[src/rtl/clock_pkg.sv]
// Shared encodings and BCD helpers for the clock time-setting controller.
// Time fields are packed BCD digit pairs {tens, ones}.
package clock_pkg;

  typedef enum logic [1:0] {
    ST_RUN   = 2'd0,
    ST_SET_H = 2'd1,
    ST_SET_M = 2'd2,
    ST_SET_S = 2'd3
  } state_t;

  localparam logic [3:0] BCD_MAX           = 4'd9;
  localparam logic [3:0] SEC_TENS_MAX      = 4'd5;
  localparam logic [3:0] MIN_TENS_MAX      = 4'd5;
  localparam logic [3:0] HR_TENS_MAX       = 4'd2;
  localparam logic [3:0] HR_ONES_AT_TOP    = 4'd3;

  typedef struct packed {
    logic [3:0] h1;
    logic [3:0] h0;
    logic [3:0] m1;
    logic [3:0] m0;
    logic [3:0] s1;
    logic [3:0] s0;
  } bcd_time_t;

  // Minutes/seconds style field: valid range 00..{tens_max}9.
  function automatic logic sexa_valid(input logic [3:0] tens, input logic [3:0] ones,
                                      input logic [3:0] tens_max);
    return (ones <= BCD_MAX) && (tens <= tens_max);
  endfunction

  function automatic logic hours_valid(input logic [3:0] tens, input logic [3:0] ones);
    return (ones <= BCD_MAX) &&
           ((tens < HR_TENS_MAX) || ((tens == HR_TENS_MAX) && (ones <= HR_ONES_AT_TOP)));
  endfunction

  function automatic logic [7:0] sexa_inc(input logic [3:0] tens, input logic [3:0] ones,
                                          input logic [3:0] tens_max);
    if (ones >= BCD_MAX) begin
      if (tens >= tens_max) return 8'h00;
      return {tens + 4'd1, 4'd0};
    end
    return {tens, ones + 4'd1};
  endfunction

  function automatic logic [7:0] hours_inc(input logic [3:0] tens, input logic [3:0] ones);
    if ((tens >= HR_TENS_MAX) && (ones >= HR_ONES_AT_TOP)) return 8'h00;
    if (ones >= BCD_MAX) return {tens + 4'd1, 4'd0};
    return {tens, ones + 4'd1};
  endfunction

endpackage

[src/rtl/btn_debounce.sv]
// Two-flop synchronizer plus counting debouncer for one raw push-button.
// press is a registered single-cycle pulse on each debounced 0->1 change.
module btn_debounce #(
  parameter int DEB_CYCLES = 50000
) (
  input  logic CLOCK,
  input  logic rst,
  input  logic raw,
  output logic level,
  output logic press
);

  localparam int CW = (DEB_CYCLES > 1) ? $clog2(DEB_CYCLES) : 1;
  localparam logic [CW-1:0] CNT_LAST = CW'(DEB_CYCLES - 1);

  logic          sync_1;
  logic          sync_2;
  logic          level_d;
  logic [CW-1:0] cnt;

  always_ff @(posedge CLOCK or posedge rst) begin
    if (rst) begin
      sync_1  <= 1'b0;
      sync_2  <= 1'b0;
      level   <= 1'b0;
      level_d <= 1'b0;
      press   <= 1'b0;
      cnt     <= '0;
    end else begin
      sync_1  <= raw;
      sync_2  <= sync_1;
      level_d <= level;
      press   <= level & ~level_d;
      // Any sample that agrees with the accepted level restarts the count.
      if (sync_2 != level) begin
        if (cnt == CNT_LAST) begin
          level <= sync_2;
          cnt   <= '0;
        end else begin
          cnt <= cnt + 1'b1;
        end
      end else begin
        cnt <= '0;
      end
    end
  end

endmodule

[src/rtl/clock_set_ctrl.sv]
// Time-setting controller: RUN -> SET_H -> SET_M -> SET_S -> RUN on mode presses,
// BCD edit registers driven onto the counter load buses while setting.
module clock_set_ctrl
  import clock_pkg::*;
#(
  parameter int DEB_CYCLES     = 50000,
  parameter int BLINK_CYCLES   = 12500000,
  parameter int TIMEOUT_CYCLES = 500000000
) (
  input  logic       CLOCK,
  input  logic       rst,
  input  logic       btn_mode,
  input  logic       btn_inc,
  input  logic [3:0] S0,
  input  logic [3:0] S1,
  input  logic [3:0] M0,
  input  logic [3:0] M1,
  input  logic [3:0] H0,
  input  logic [3:0] H1,
  output logic       set_s,
  output logic       set_m,
  output logic       set_h,
  output logic [3:0] S0_ld,
  output logic [3:0] S1_ld,
  output logic [3:0] M0_ld,
  output logic [3:0] M1_ld,
  output logic [3:0] H0_ld,
  output logic [3:0] H1_ld,
  output logic [1:0] mode,
  output logic       blink
);

  localparam int IW = (TIMEOUT_CYCLES > 1) ? $clog2(TIMEOUT_CYCLES) : 1;
  localparam int BW = (BLINK_CYCLES > 1) ? $clog2(BLINK_CYCLES) : 1;
  localparam logic [IW-1:0] IDLE_LAST  = IW'(TIMEOUT_CYCLES - 1);
  localparam logic [BW-1:0] BLINK_LAST = BW'(BLINK_CYCLES - 1);

  logic          mode_level;
  logic          inc_level;
  logic          mode_p;
  logic          inc_p;
  logic          unused_levels;
  state_t        state;
  state_t        state_next;
  logic          set_q;
  bcd_time_t     edit;
  logic [IW-1:0] idle_cnt;
  logic [BW-1:0] blink_cnt;
  logic          blink_q;

  btn_debounce #(.DEB_CYCLES(DEB_CYCLES)) u_deb_mode (
    .CLOCK (CLOCK),
    .rst   (rst),
    .raw   (btn_mode),
    .level (mode_level),
    .press (mode_p)
  );

  btn_debounce #(.DEB_CYCLES(DEB_CYCLES)) u_deb_inc (
    .CLOCK (CLOCK),
    .rst   (rst),
    .raw   (btn_inc),
    .level (inc_level),
    .press (inc_p)
  );

  assign unused_levels = mode_level | inc_level;

  // State register; set_q is registered alongside so loads switch on the mode edge.
  always_ff @(posedge CLOCK or posedge rst) begin
    if (rst) begin
      state <= ST_RUN;
      set_q <= 1'b0;
    end else begin
      state <= state_next;
      set_q <= (state_next != ST_RUN);
    end
  end

  always_comb begin
    state_next = state;
    if (mode_p) begin
      case (state)
        ST_RUN:   state_next = ST_SET_H;
        ST_SET_H: state_next = ST_SET_M;
        ST_SET_M: state_next = ST_SET_S;
        default:  state_next = ST_RUN;
      endcase
    end else if ((state != ST_RUN) && (idle_cnt == IDLE_LAST)) begin
      state_next = ST_RUN;
    end
  end

  always_comb begin
    mode  = state;
    set_s = set_q;
    set_m = set_q;
    set_h = set_q;
    blink = blink_q & (state != ST_RUN);
    H1_ld = edit.h1;
    H0_ld = edit.h0;
    M1_ld = edit.m1;
    M0_ld = edit.m0;
    S1_ld = edit.s1;
    S0_ld = edit.s0;
  end

  // Mode takes priority: an inc pulse in the same cycle as a mode pulse is dropped.
  always_ff @(posedge CLOCK or posedge rst) begin
    if (rst) begin
      edit <= '0;
    end else if (mode_p) begin
      if (state == ST_RUN) begin
        {edit.h1, edit.h0} <= hours_valid(H1, H0) ? {H1, H0} : 8'h00;
        {edit.m1, edit.m0} <= sexa_valid(M1, M0, MIN_TENS_MAX) ? {M1, M0} : 8'h00;
        {edit.s1, edit.s0} <= sexa_valid(S1, S0, SEC_TENS_MAX) ? {S1, S0} : 8'h00;
      end
    end else if (inc_p) begin
      case (state)
        ST_SET_H: {edit.h1, edit.h0} <= hours_inc(edit.h1, edit.h0);
        ST_SET_M: {edit.m1, edit.m0} <= sexa_inc(edit.m1, edit.m0, MIN_TENS_MAX);
        ST_SET_S: {edit.s1, edit.s0} <= sexa_inc(edit.s1, edit.s0, SEC_TENS_MAX);
        default:  ;
      endcase
    end
  end

  always_ff @(posedge CLOCK or posedge rst) begin
    if (rst) begin
      idle_cnt <= '0;
    end else if (mode_p || inc_p || (state_next != state) || (state == ST_RUN)) begin
      idle_cnt <= '0;
    end else begin
      idle_cnt <= idle_cnt + 1'b1;
    end
  end

  // Blink phase restarts high on every state entry so the new field shows at once.
  always_ff @(posedge CLOCK or posedge rst) begin
    if (rst) begin
      blink_q   <= 1'b0;
      blink_cnt <= '0;
    end else if (state_next != state) begin
      blink_q   <= 1'b1;
      blink_cnt <= '0;
    end else if (blink_cnt == BLINK_LAST) begin
      blink_q   <= ~blink_q;
      blink_cnt <= '0;
    end else begin
      blink_cnt <= blink_cnt + 1'b1;
    end
  end

endmodule

[config.mk]
export PLATFORM = asap7
export DESIGN_NAME = clock_set_ctrl
export DESIGN_NICKNAME = d
export VERILOG_FILES = /design/src/rtl/clock_pkg.sv /design/src/rtl/btn_debounce.sv /design/src/rtl/clock_set_ctrl.sv
export SDC_FILE = /design/constraint.sdc
export NUM_CORES = 1
export LEC_CHECK = 0
export BUFFER_PORTS_ARGS = -buffer_cell BUFx2_ASAP7_75t_R
export CAP_MARGIN = 10
export CORE_ASPECT_RATIO = 0.8
export CORE_UTILIZATION = 52
export CORNER = BC
export DETAILED_ROUTE_END_ITERATION = 10
export PLACE_DENSITY = 0.79
export SYNTH_ARGS = -nofsm -noshare
export SYNTH_HDL_FRONTEND = slang
export SYNTH_SLANG_ARGS = --single-unit
[constraint.sdc]
# times in ps, capacitances in fF
create_clock -name CLOCK -period 350 [get_ports CLOCK]
set_clock_uncertainty 5 [all_clocks]
set_input_delay 35 -clock CLOCK [delete_from_list [all_inputs] [get_ports CLOCK]]
set_output_delay 35 -clock CLOCK [all_outputs]
set_load 2 [all_outputs]
**Word level (Yosys, flattened, before mapping)**

Cells that the tools add are included.

- $add $sub $neg: 10
- Reduce and logical (&&, ||, !) cells: 29
- Eq/ne operators: 12
- Magnitude comparators: 14
- Bitwise gates (word level): 6
- Muxes and demuxes: 60

Operators by type and width:

| cell | number |
|---|---|
| two-way mux 8 bit | 18 |
| two-way mux 24 bit | 5 |
| two-way mux 16 bit | 4 |
| adder 16 x 1 -> 16 bit, second input constant | 2 |
| equality test 16 bit, second input constant | 2 |
| adder 29 x 1 -> 29 bit, second input constant | 1 |
| equality test 29 bit, second input constant | 1 |
| two-way mux 1 bit | 29 |
| two-way mux 29 bit | 1 |
| adder 24 x 1 -> 24 bit, second input constant | 1 |
| adder 4 x 1 -> 4 bit, second input constant | 6 |
| equality test 24 bit, second input constant | 1 |
| nonzero test 2 bit | 9 |
| greater-or-equal comparator 4 bit, second input constant | 3 |
| less-or-equal comparator 4 bit, second input constant | 3 |
| AND reduction 4 bit | 3 |
| AND reduction 3 bit | 3 |
| greater-or-equal comparator 4 x 2 -> 1 bit, second input constant | 2 |
| greater-or-equal comparator 4 x 3 -> 1 bit, second input constant | 2 |
| less-or-equal comparator 4 x 3 -> 1 bit, second input constant | 2 |
| logical AND 1 bit | 6 |
| one-hot mux 2 bit (3 select lines) | 1 |
| equality test 2 bit, second input constant | 2 |
| equality test 4 x 2 -> 1 bit, second input constant | 1 |
| other kinds (13) | 23 |

- Input port bits: 28
- Word-level logic and storage cells: 154
- Output and inout port bits: 30
- Register bits: 123

**Logic depth before layout (Yosys ltp)**

Gate-level depths: netlist of the first run.

- Depth after elaboration: 15
- Mapped depth: 7
- Mapped depth without buffers: 5

**Hierarchy**

Synthesis of the first run repeated with hierarchy kept, for this count alone.

- Cell total of the unflattened synthesis: 624
- Area, all modules: 93.954 sq um

By module, submodules not included:

| module | times used | cells each | seq. area each (sq um) | area an instance (sq um) |
|---|---|---|---|---|
| clock_set_ctrl | 1 | 448 | 29.189 | 64.823 |
| btn_debounce | 2 | 88 | 7.961 | 14.565 |

**Worst setup path after synthesis of the first run**

OpenSTA, ideal clock, no wires.

- Path kind: reg2reg
- Start: register blink_cnt[0]
- End: register blink_cnt[21]
- Stages on the path, launching flop included: 7
- Library setup time: 14.9 ps
- Arrival time: 215.7 ps
- Clock period less this slack: 235.6 ps
- Data required time: 330.1 ps
- Buffers on the path: 1
- Slack: 114.4 ps
- Cell sequence: DFFASRHQNx1 > OR4x1 > OR4x1 > BUFx3 > OR4x1 > XOR2x2 > AND3x1

- Word-level cells in the longest chain between the ends: 3
- Elaborated cells between the ends (all ways): 4
- Those cells by class: add/sub (1); eq/ne (1); mux (2)

RTL lines:

| item | line | text |
|---|---|---|
| from (decl) | clock_set_ctrl.sv:48 | `logic [BW-1:0] blink_cnt;` |
| from (signal assigned) | clock_set_ctrl.sv:150 | `blink_cnt <= blink_cnt + 1'b1;` |
| adder 24 x 1 -> 24 bit or equality test 24 bit (tied branches) | clock_set_ctrl.sv:150, clock_set_ctrl.sv:146 |  |
| two-way mux 24 bit (*) | clock_set_ctrl.sv:146 | `end else if (blink_cnt == BLINK_LAST) begin` |
| two-way mux 24 bit (*) | clock_set_ctrl.sv:143 | `end else if (state_next != state) begin` |

Mark *: on every way between the ends. The rest lies on a longest branch, timed or not.
A chain may end at the register's enable or synchronous reset.

**Final worst setup path of the first run**

- Start: register idle_cnt[0]
- End: register idle_cnt[24]

- Word-level cells in the longest chain between the ends: 8
- Elaborated cells between the ends (all ways): 9
- Those cells by class: add/sub (1); eq/ne (2); mux (3); reduce/logical (3)

RTL lines:

| item | line | text |
|---|---|---|
| from (decl) | clock_set_ctrl.sv:47 | `logic [IW-1:0] idle_cnt;` |
| from (signal assigned) | clock_set_ctrl.sv:134 | `idle_cnt <= idle_cnt + 1'b1;` |
| equality test 29 bit | clock_set_ctrl.sv:89 | `end else if ((state != ST_RUN) && (idle_cnt == IDLE_LAST)) begin` |
| logical AND 1 bit | clock_set_ctrl.sv:89 |  |
| two-way mux 2 bit | clock_set_ctrl.sv:89 |  |
| two-way mux 2 bit | clock_set_ctrl.sv:82 | `if (mode_p) begin` |
| != test 2 bit | clock_set_ctrl.sv:131 | `end else if (mode_p \|\| inc_p \|\| (state_next != state) \|\| (state == ST_RUN)) begin` |
| logical OR 1 bit (2 in series) | clock_set_ctrl.sv:131 |  |
| two-way mux 29 bit (*) | clock_set_ctrl.sv:131 |  |

Marked as above.

==> impl_metrics.yaml, run 1 <==
die:
  rows: 43
  die-area_um2: 233
  pin_count: 58
  die_h_um: 13.9
  die_w_um: 16.8
  initial_utilization: 0.532
  core_area_um2: 172
timing:
  finalSetupTns_ps: 0
  fin_crit_sh: 0.791
  hold_ws_ps: -3.70
  worst_slew_pin_slew_ps: 249
  slew_violations: 0
  setup_viol: 0
  period_needed_ps: 277
  max_freq_ghz: 3.61
  grt_setup_unrepaired: "false"
  max_slew_margin: 0.222
  postLayoutSetupSlackWorst_ps: 73.2
  final-hold-violation-count: 8
clock_tree:
  clkTransAtPathRegs_ps: 10
  cts_buffers: 17
  hold_buffers: 27
  cts_tree: "done"
  htreeDepth: 4
  insertion_delay_ps: 61
  root_buffer: "BUFx4"
  cts.repair.resized: 0
  clock_sinks: 119
  post_cts.repair.setup_buffers: 0
  cts_buffer_depth: 2
worst_setup_path:
  rr_worst_depth: 5
  worst-endpoint-required_ps: 399
  timing.rr.end: "idle_cnt[24]"
  critical_path_class: "reg -> reg"
  path_max_fanout: 29
  cp-end-kind: "register"
  critPathArrivalTime_ps: 326
  rrSetupSlack_ps: 73
  r2r-start: "idle_cnt[0]"
  startpoint_type: "register"
yosys:
  synth_area_leaders: "DFFASRHQNx1 49%, AND3x1 6.1%, NAND2x1 5.3%"
  yosysTopAreaCellShare: 0.493
  yosysSeqAreaShare: 0.493
  synthCells: 613
  syn_area_um2: 91.4
  synth-main-ff-cell: "DFFASRHQNx1"
  synth_area_leader_cell: "DFFASRHQNx1"
  async_reset_ff_frac: 1.00
  ys_ff_latch: 119
  synth_area_per_cell_um2: 0.149
  yosys_warnings: 1
  yosysUniqueCellTypes: 40
detailed_routing:
  avgRoutedWirePerCell_um: 1.75
  vias_per_cell: 7.08
  routed.top_layer: "M5"
  wl_m3_um: 816
  dr.first_iter.drc_count: 249
  ant_nets: 0
  vias: 6433
  drt_first_pass_iters: 4
  drcViolationCount: 0
  m2_length_um: 580
  route.m4.wl_um: 161
  drt-total-wl_mm: 1.59
worst_hold_path:
  hold_path.class: "in -> async"
grt:
  grt_pass1_vias: 5951
  grt_max_degree: 120
  track_usage: 0.0847
  grt_pass1_wl_mm: 2.67
  grt-ovfl-total: 0
placed_design:
  dpl.hpwl_mm: 1.08
  placed_cells: 849
  dp_slack_ps: 82.4
  port_buffers: 53
  gp_congestion: 0.563
layout:
  drive_gt1_frac: 0.275
  utilization: 0.635
  layout.nets: 838
  antenna_cells: 0
  area_delta_synth_final_pct: 19.3
  stdcell_count: 909
status:
  status: "finished with violations"
  violations: "negative hold slack"
pwr:
  p_total_w: 0.000999
  p_per_area_nw_per_um2: 9160
  p_leak_nw: 53.4
  vdd_drop_max_v: 0.00403
job:
  maxCapViolCount: 0
[registers in the layout (all words and copies together) (netlist names), 3 cells and up]
register / count
idle_cnt: 29
blink_cnt: 24
u_deb_inc.cnt: 16
u_deb_mode.cnt: 16
H0_ld: 4
M0_ld: 4
S0_ld: 4
M1_ld: 3
S1_ld: 3
[placed cells by master, fill, tap and decap left out, types with 2 or more instances in the layout]
cell / instances
DFFASRHQNx1: 119
TIEHIx1: 119
BUFx2: 84
AND3x1: 64
INVx1: 57
NAND2x1: 55
OR3x1: 42
OR4x1: 34
AND2x2: 28
OAI21x1: 27
OR2x2: 23
XOR2x2: 20
AND4x1: 19
OA21x2: 18
BUFx10: 16
AO21x1: 11
AO32x1: 10
AO22x1: 10
OA211x2: 9
NOR2x1: 8
BUFx12: 6
AO221x1: 4
TIELOx1: 4
AOI22x1: 3
OR5x1: 3
XNOR2x2: 3
BUFx8: 3
AOI21x1: 2
OR3x4: 2
OR2x4: 2
INVx4: 2
[routing by layer]
layer | up-vias | GRT usage
M7 | - | 0
M6 | 0 | 0
M5 | 0 | 0.0218
M4 | 33 | 0.0286
M3 | 377 | 0.172
M2 | 3601 | 0.194
M1 | 2422 | -
[worst max-delay path by stage]
stage	start	endpoint	depth (start not counted)
after detailed placement	idle_cnt[0]	idle_cnt[24]	5
final	idle_cnt[0]	idle_cnt[24]	5
after global routing	idle_cnt[0]	idle_cnt[24]	5
after global placement	idle_cnt[0]	idle_cnt[24]	5
after floorplan	rst	H0_ld[0]	1
after CTS	idle_cnt[0]	idle_cnt[24]	5
[area by class of cell]
cell class | instances | area (um^2)
timing repair buffer | 83 | 6.14
tap | 86 | 2.51
sequential | 119 | 45.1
fill | 845 | 62.7
clock inverter | 3 | 0.248
inverter | 58 | 2.55
multi-input combinational | 408 | 41.6
tie | 123 | 5.38
clock buffer | 29 | 5.51
[synth_stat cells (2+ instances only)]
cell type,count
AOI21x1,2
BUFx2,22
AOI22x1,3
AO21x1,11
NAND2x1,55
AO32x1,10
AO221x1,4
INVx1,58
OA21x2,18
BUFx3,2
AND2x2,28
AND3x1,64
OR2x2,23
NOR2x1,8
AO22x1,10
OR3x4,2
OA211x2,9
DFFASRHQNx1,119
OR3x1,42
OR2x4,2
XOR2x2,20
AND4x1,19
OR5x1,3
BUFx6f,2
OR4x1,34
XNOR2x2,3
OAI21x1,27
[logic make-up (layout without fill, tap and decap cells)]
kind of cell           count (synthesis)  after routing  synth area share
AO/OA/AOI/OAI                         98             98             0.125
flip-flops                           119            119             0.493
XOR/XNOR                              24             24            0.0423
buffers and inverters                 84            173            0.0504
AND/OR/NAND/NOR                      286            286             0.288
other                                  2            123          0.000957
[power by group]
| group | internal, W | total [W] | switching [W] |
|---|---|---|---|
| logic | 0.0000173 | 0.0000498 | 0.0000325 |
| registers | 0.000297 | 0.000300 | 0.00000349 |
| clock network | 0.000437 | 0.000649 | 0.000212 |
| total | 0.000751 | 0.000999 | 0.000248 |
[metrics by stage]
step / hold slack [ps] / area, um^2
2_1_floorplan: 20.0 / 96.7
3_3_place_gp: 26.0 / 101
3_5_place_dp: 26.9 / 101
4_1_cts: 1.07 / 109
5_1_grt: 0.427 / 109
6_report: -3.70 / 109
[critical path, cell delays in order (launching register included)]
cell and delay (ps):
DFFASRHQNx1 54, OR4x1 42, OR2x2 33, OR4x1 37
OA21x2 44, OA211x2 45
Note: power is estimated with default switching activity, not from simulation.
==> inputs of run 2 (changes only) <==
Settings changed: PLACE_DENSITY 0.79 to 0.81.
Clock period 350 ps to 230 ps, I/O delays scaled along.
==> run 2 against run 1 <==
- the run now ends clean
- flip-flop and latch count unchanged
- cell area up 5.2%
- core utilization up 3.3 points
- combinational power up 79%
- largest cell class unchanged
- highest routed layer unchanged
==> impl_metrics.yaml, run 2 (synthesis gave the netlist of run 1 again) <==
layout:
  reg_top3: "idle_cnt: 29 flops, blink_cnt: 24 flops"
  largest_reg_flops: 29
  mostFrequentLayoutCells: "119 x DFFASRHQNx1, 119 x TIEHIx1, 107 x BUFx2"
  top_register: "idle_cnt"
  layout.nets: 910
  fin_area_um2: 115
  area_delta_synth_final_pct: 25.5
  utilization: 0.668
  antenna_cells: 0
  drive_gt1_frac: 0.336
die:
  pin_count: 58
  rows: 43
  initial_utilization: 0.532
  die_h_um: 13.9
  core_area_um2: 172
  die_w_um: 16.8
  die-area_um2: 233
worst_setup_path:
  slowest_stage: "DFFASRHQNx1"
  critPathArrivalTime_ps: 268
  cp_cell_sequence: "OR4x1 > OR5x2 > OR4x2 > OAI21x1 > AND3x2"
  cp-end-kind: "register"
  critical_path_class: "reg -> reg"
  slowest_delay_ps: 55
  path_max_fanout: 5
  startpoint_type: "register"
  worst-endpoint-required_ps: 273
clock_tree:
  root_buffer: "BUFx4"
  htreeDepth: 4
  insertion_delay_ps: 63
  cts_tree: "done"
  cts_buffers: 17
  clkTransAtPathRegs_ps: 11
  clock_sinks: 119
  cts_buffer_depth: 2
detailed_routing:
  vias: 6837
  avgRoutedWirePerCell_um: 1.76
  drcViolationCount: 0
  vias_per_cell: 6.97
  drt_first_pass_iters: 4
  ant_nets: 0
  dr.first_iter.drc_count: 160
  drt-total-wl_mm: 1.73
pwr:
  p_leak_nw: 61.3
  p_per_area_nw_per_um2: 12900
  vdd_drop_max_v: 0.00748
grt:
  track_usage: 0.0902
  grt_pass1_wl_mm: 2.84
  grt-ovfl-total: 0
  grt_max_degree: 47
  grt_use_m4: 0.0279
  grt-busiest-layer: "M2"
  grt_pass1_vias: 6376
  m2_usage: 0.213
  m3_usage: 0.180
timing:
  final-hold-violation-count: 0
  period_needed_ps: 225
  max_slew_margin: 0.758
  setup_viol: 0
  slew_violations: 0
  max_freq_ghz: 4.44
  worst_slew_pin_slew_ps: 77.3
  fin_crit_sh: 0.980
  hold_ws_ps: 3.53
worst_hold_path:
  hold_path.class: "in -> async"
job:
  maxCapViolCount: 0
placed_design:
  gp_congestion: 0.559
  postPlaceCellArea_um2: 105
  dpl.hpwl_mm: 1.22
  port_buffers: 53
status:
  status: "finished clean"
## run 2: cell types whose count changed in the layout (fill, tap and decap cells not counted), sizes merged
cell	previous run	this run
INV	61	66
OA21	18	19
BUF	112	178
## run 2: per-layer routing
layer | vias to the layer above | routed length (um)
M1 | 2567 | -
M2 | 3757 | 635
M3 | 472 | 865
M4 | 41 | 197
M5 | 0 | 32
M6 | 0 | 0
M7 | - | 0
## run 2: per-stage QoR
stage | std cells | power [W] | setup slack [ps] | TNS (ps)
after floorplan | 734 | 0.000515 | -5.58 | -6.12
after global placement | 894 | 0.000533 | 5.62 | 0
after detailed placement | 894 | 0.000534 | 3.87 | 0
after CTS | 976 | 0.00148 | 0.107 | 0
after global routing | 981 | 0.00152 | -0.842 | -1.14
final | 981 | 0.00148 | 4.61 | 0
## run 2: timing repair
item / in CTS / in global routing
endpoints found under the hold margin: 43 / 3
resized for setup: 0 / 3
setup endpoints to repair: 0 / 17
setup buffers: 0 / 1
hold buffers: 50 / 3
## run 2: power breakdown
part	switching (W)	internal (W)	total, W
logic	0.0000540	0.0000348	0.0000889
clock network	0.000340	0.000592	0.000933
registers	0.00000424	0.000451	0.000455
total	0.000398	0.00108	0.00148
## run 2: critical path, delay by kind of cell (launching register included)
kind,cells,cell delay (ps)
flip-flops,1,55
AO/OA/AOI/OAI,1,11
AND/OR/NAND/NOR,4,138
## run 2: area by class of cell
| class | instances | area [um^2] |
|---|---|---|
| Multi-Input combinational cell | 409 | 41.8 |
| Clock buffer | 24 | 4.72 |
| Inverter | 58 | 2.55 |
| Timing Repair Buffer | 154 | 12.0 |
| Sequential cell | 119 | 45.1 |
| Tie cell | 123 | 5.38 |
| Tap cell | 86 | 2.51 |
| Clock inverter | 8 | 0.700 |
| Fill cell | 806 | 57.0 |
## run 2: path summary, 6_finish.rpt
kind	from	end	slack [ps]	cells past startpoint
setup reg to reg	u_deb_mode.cnt[0]	u_deb_mode.cnt[15]	5	5
min in group CLOCK	M1[0]	M1_ld[0]	5	4
max in group asynchronous	rst	idle_cnt[3]	183	5
hold reg to reg	u_deb_mode.sync_1	u_deb_mode.sync_2	23	1
setup / recovery	u_deb_mode.cnt[0]	u_deb_mode.cnt[15]	5	5
hold / removal	rst	u_deb_inc.cnt[4]	4	5
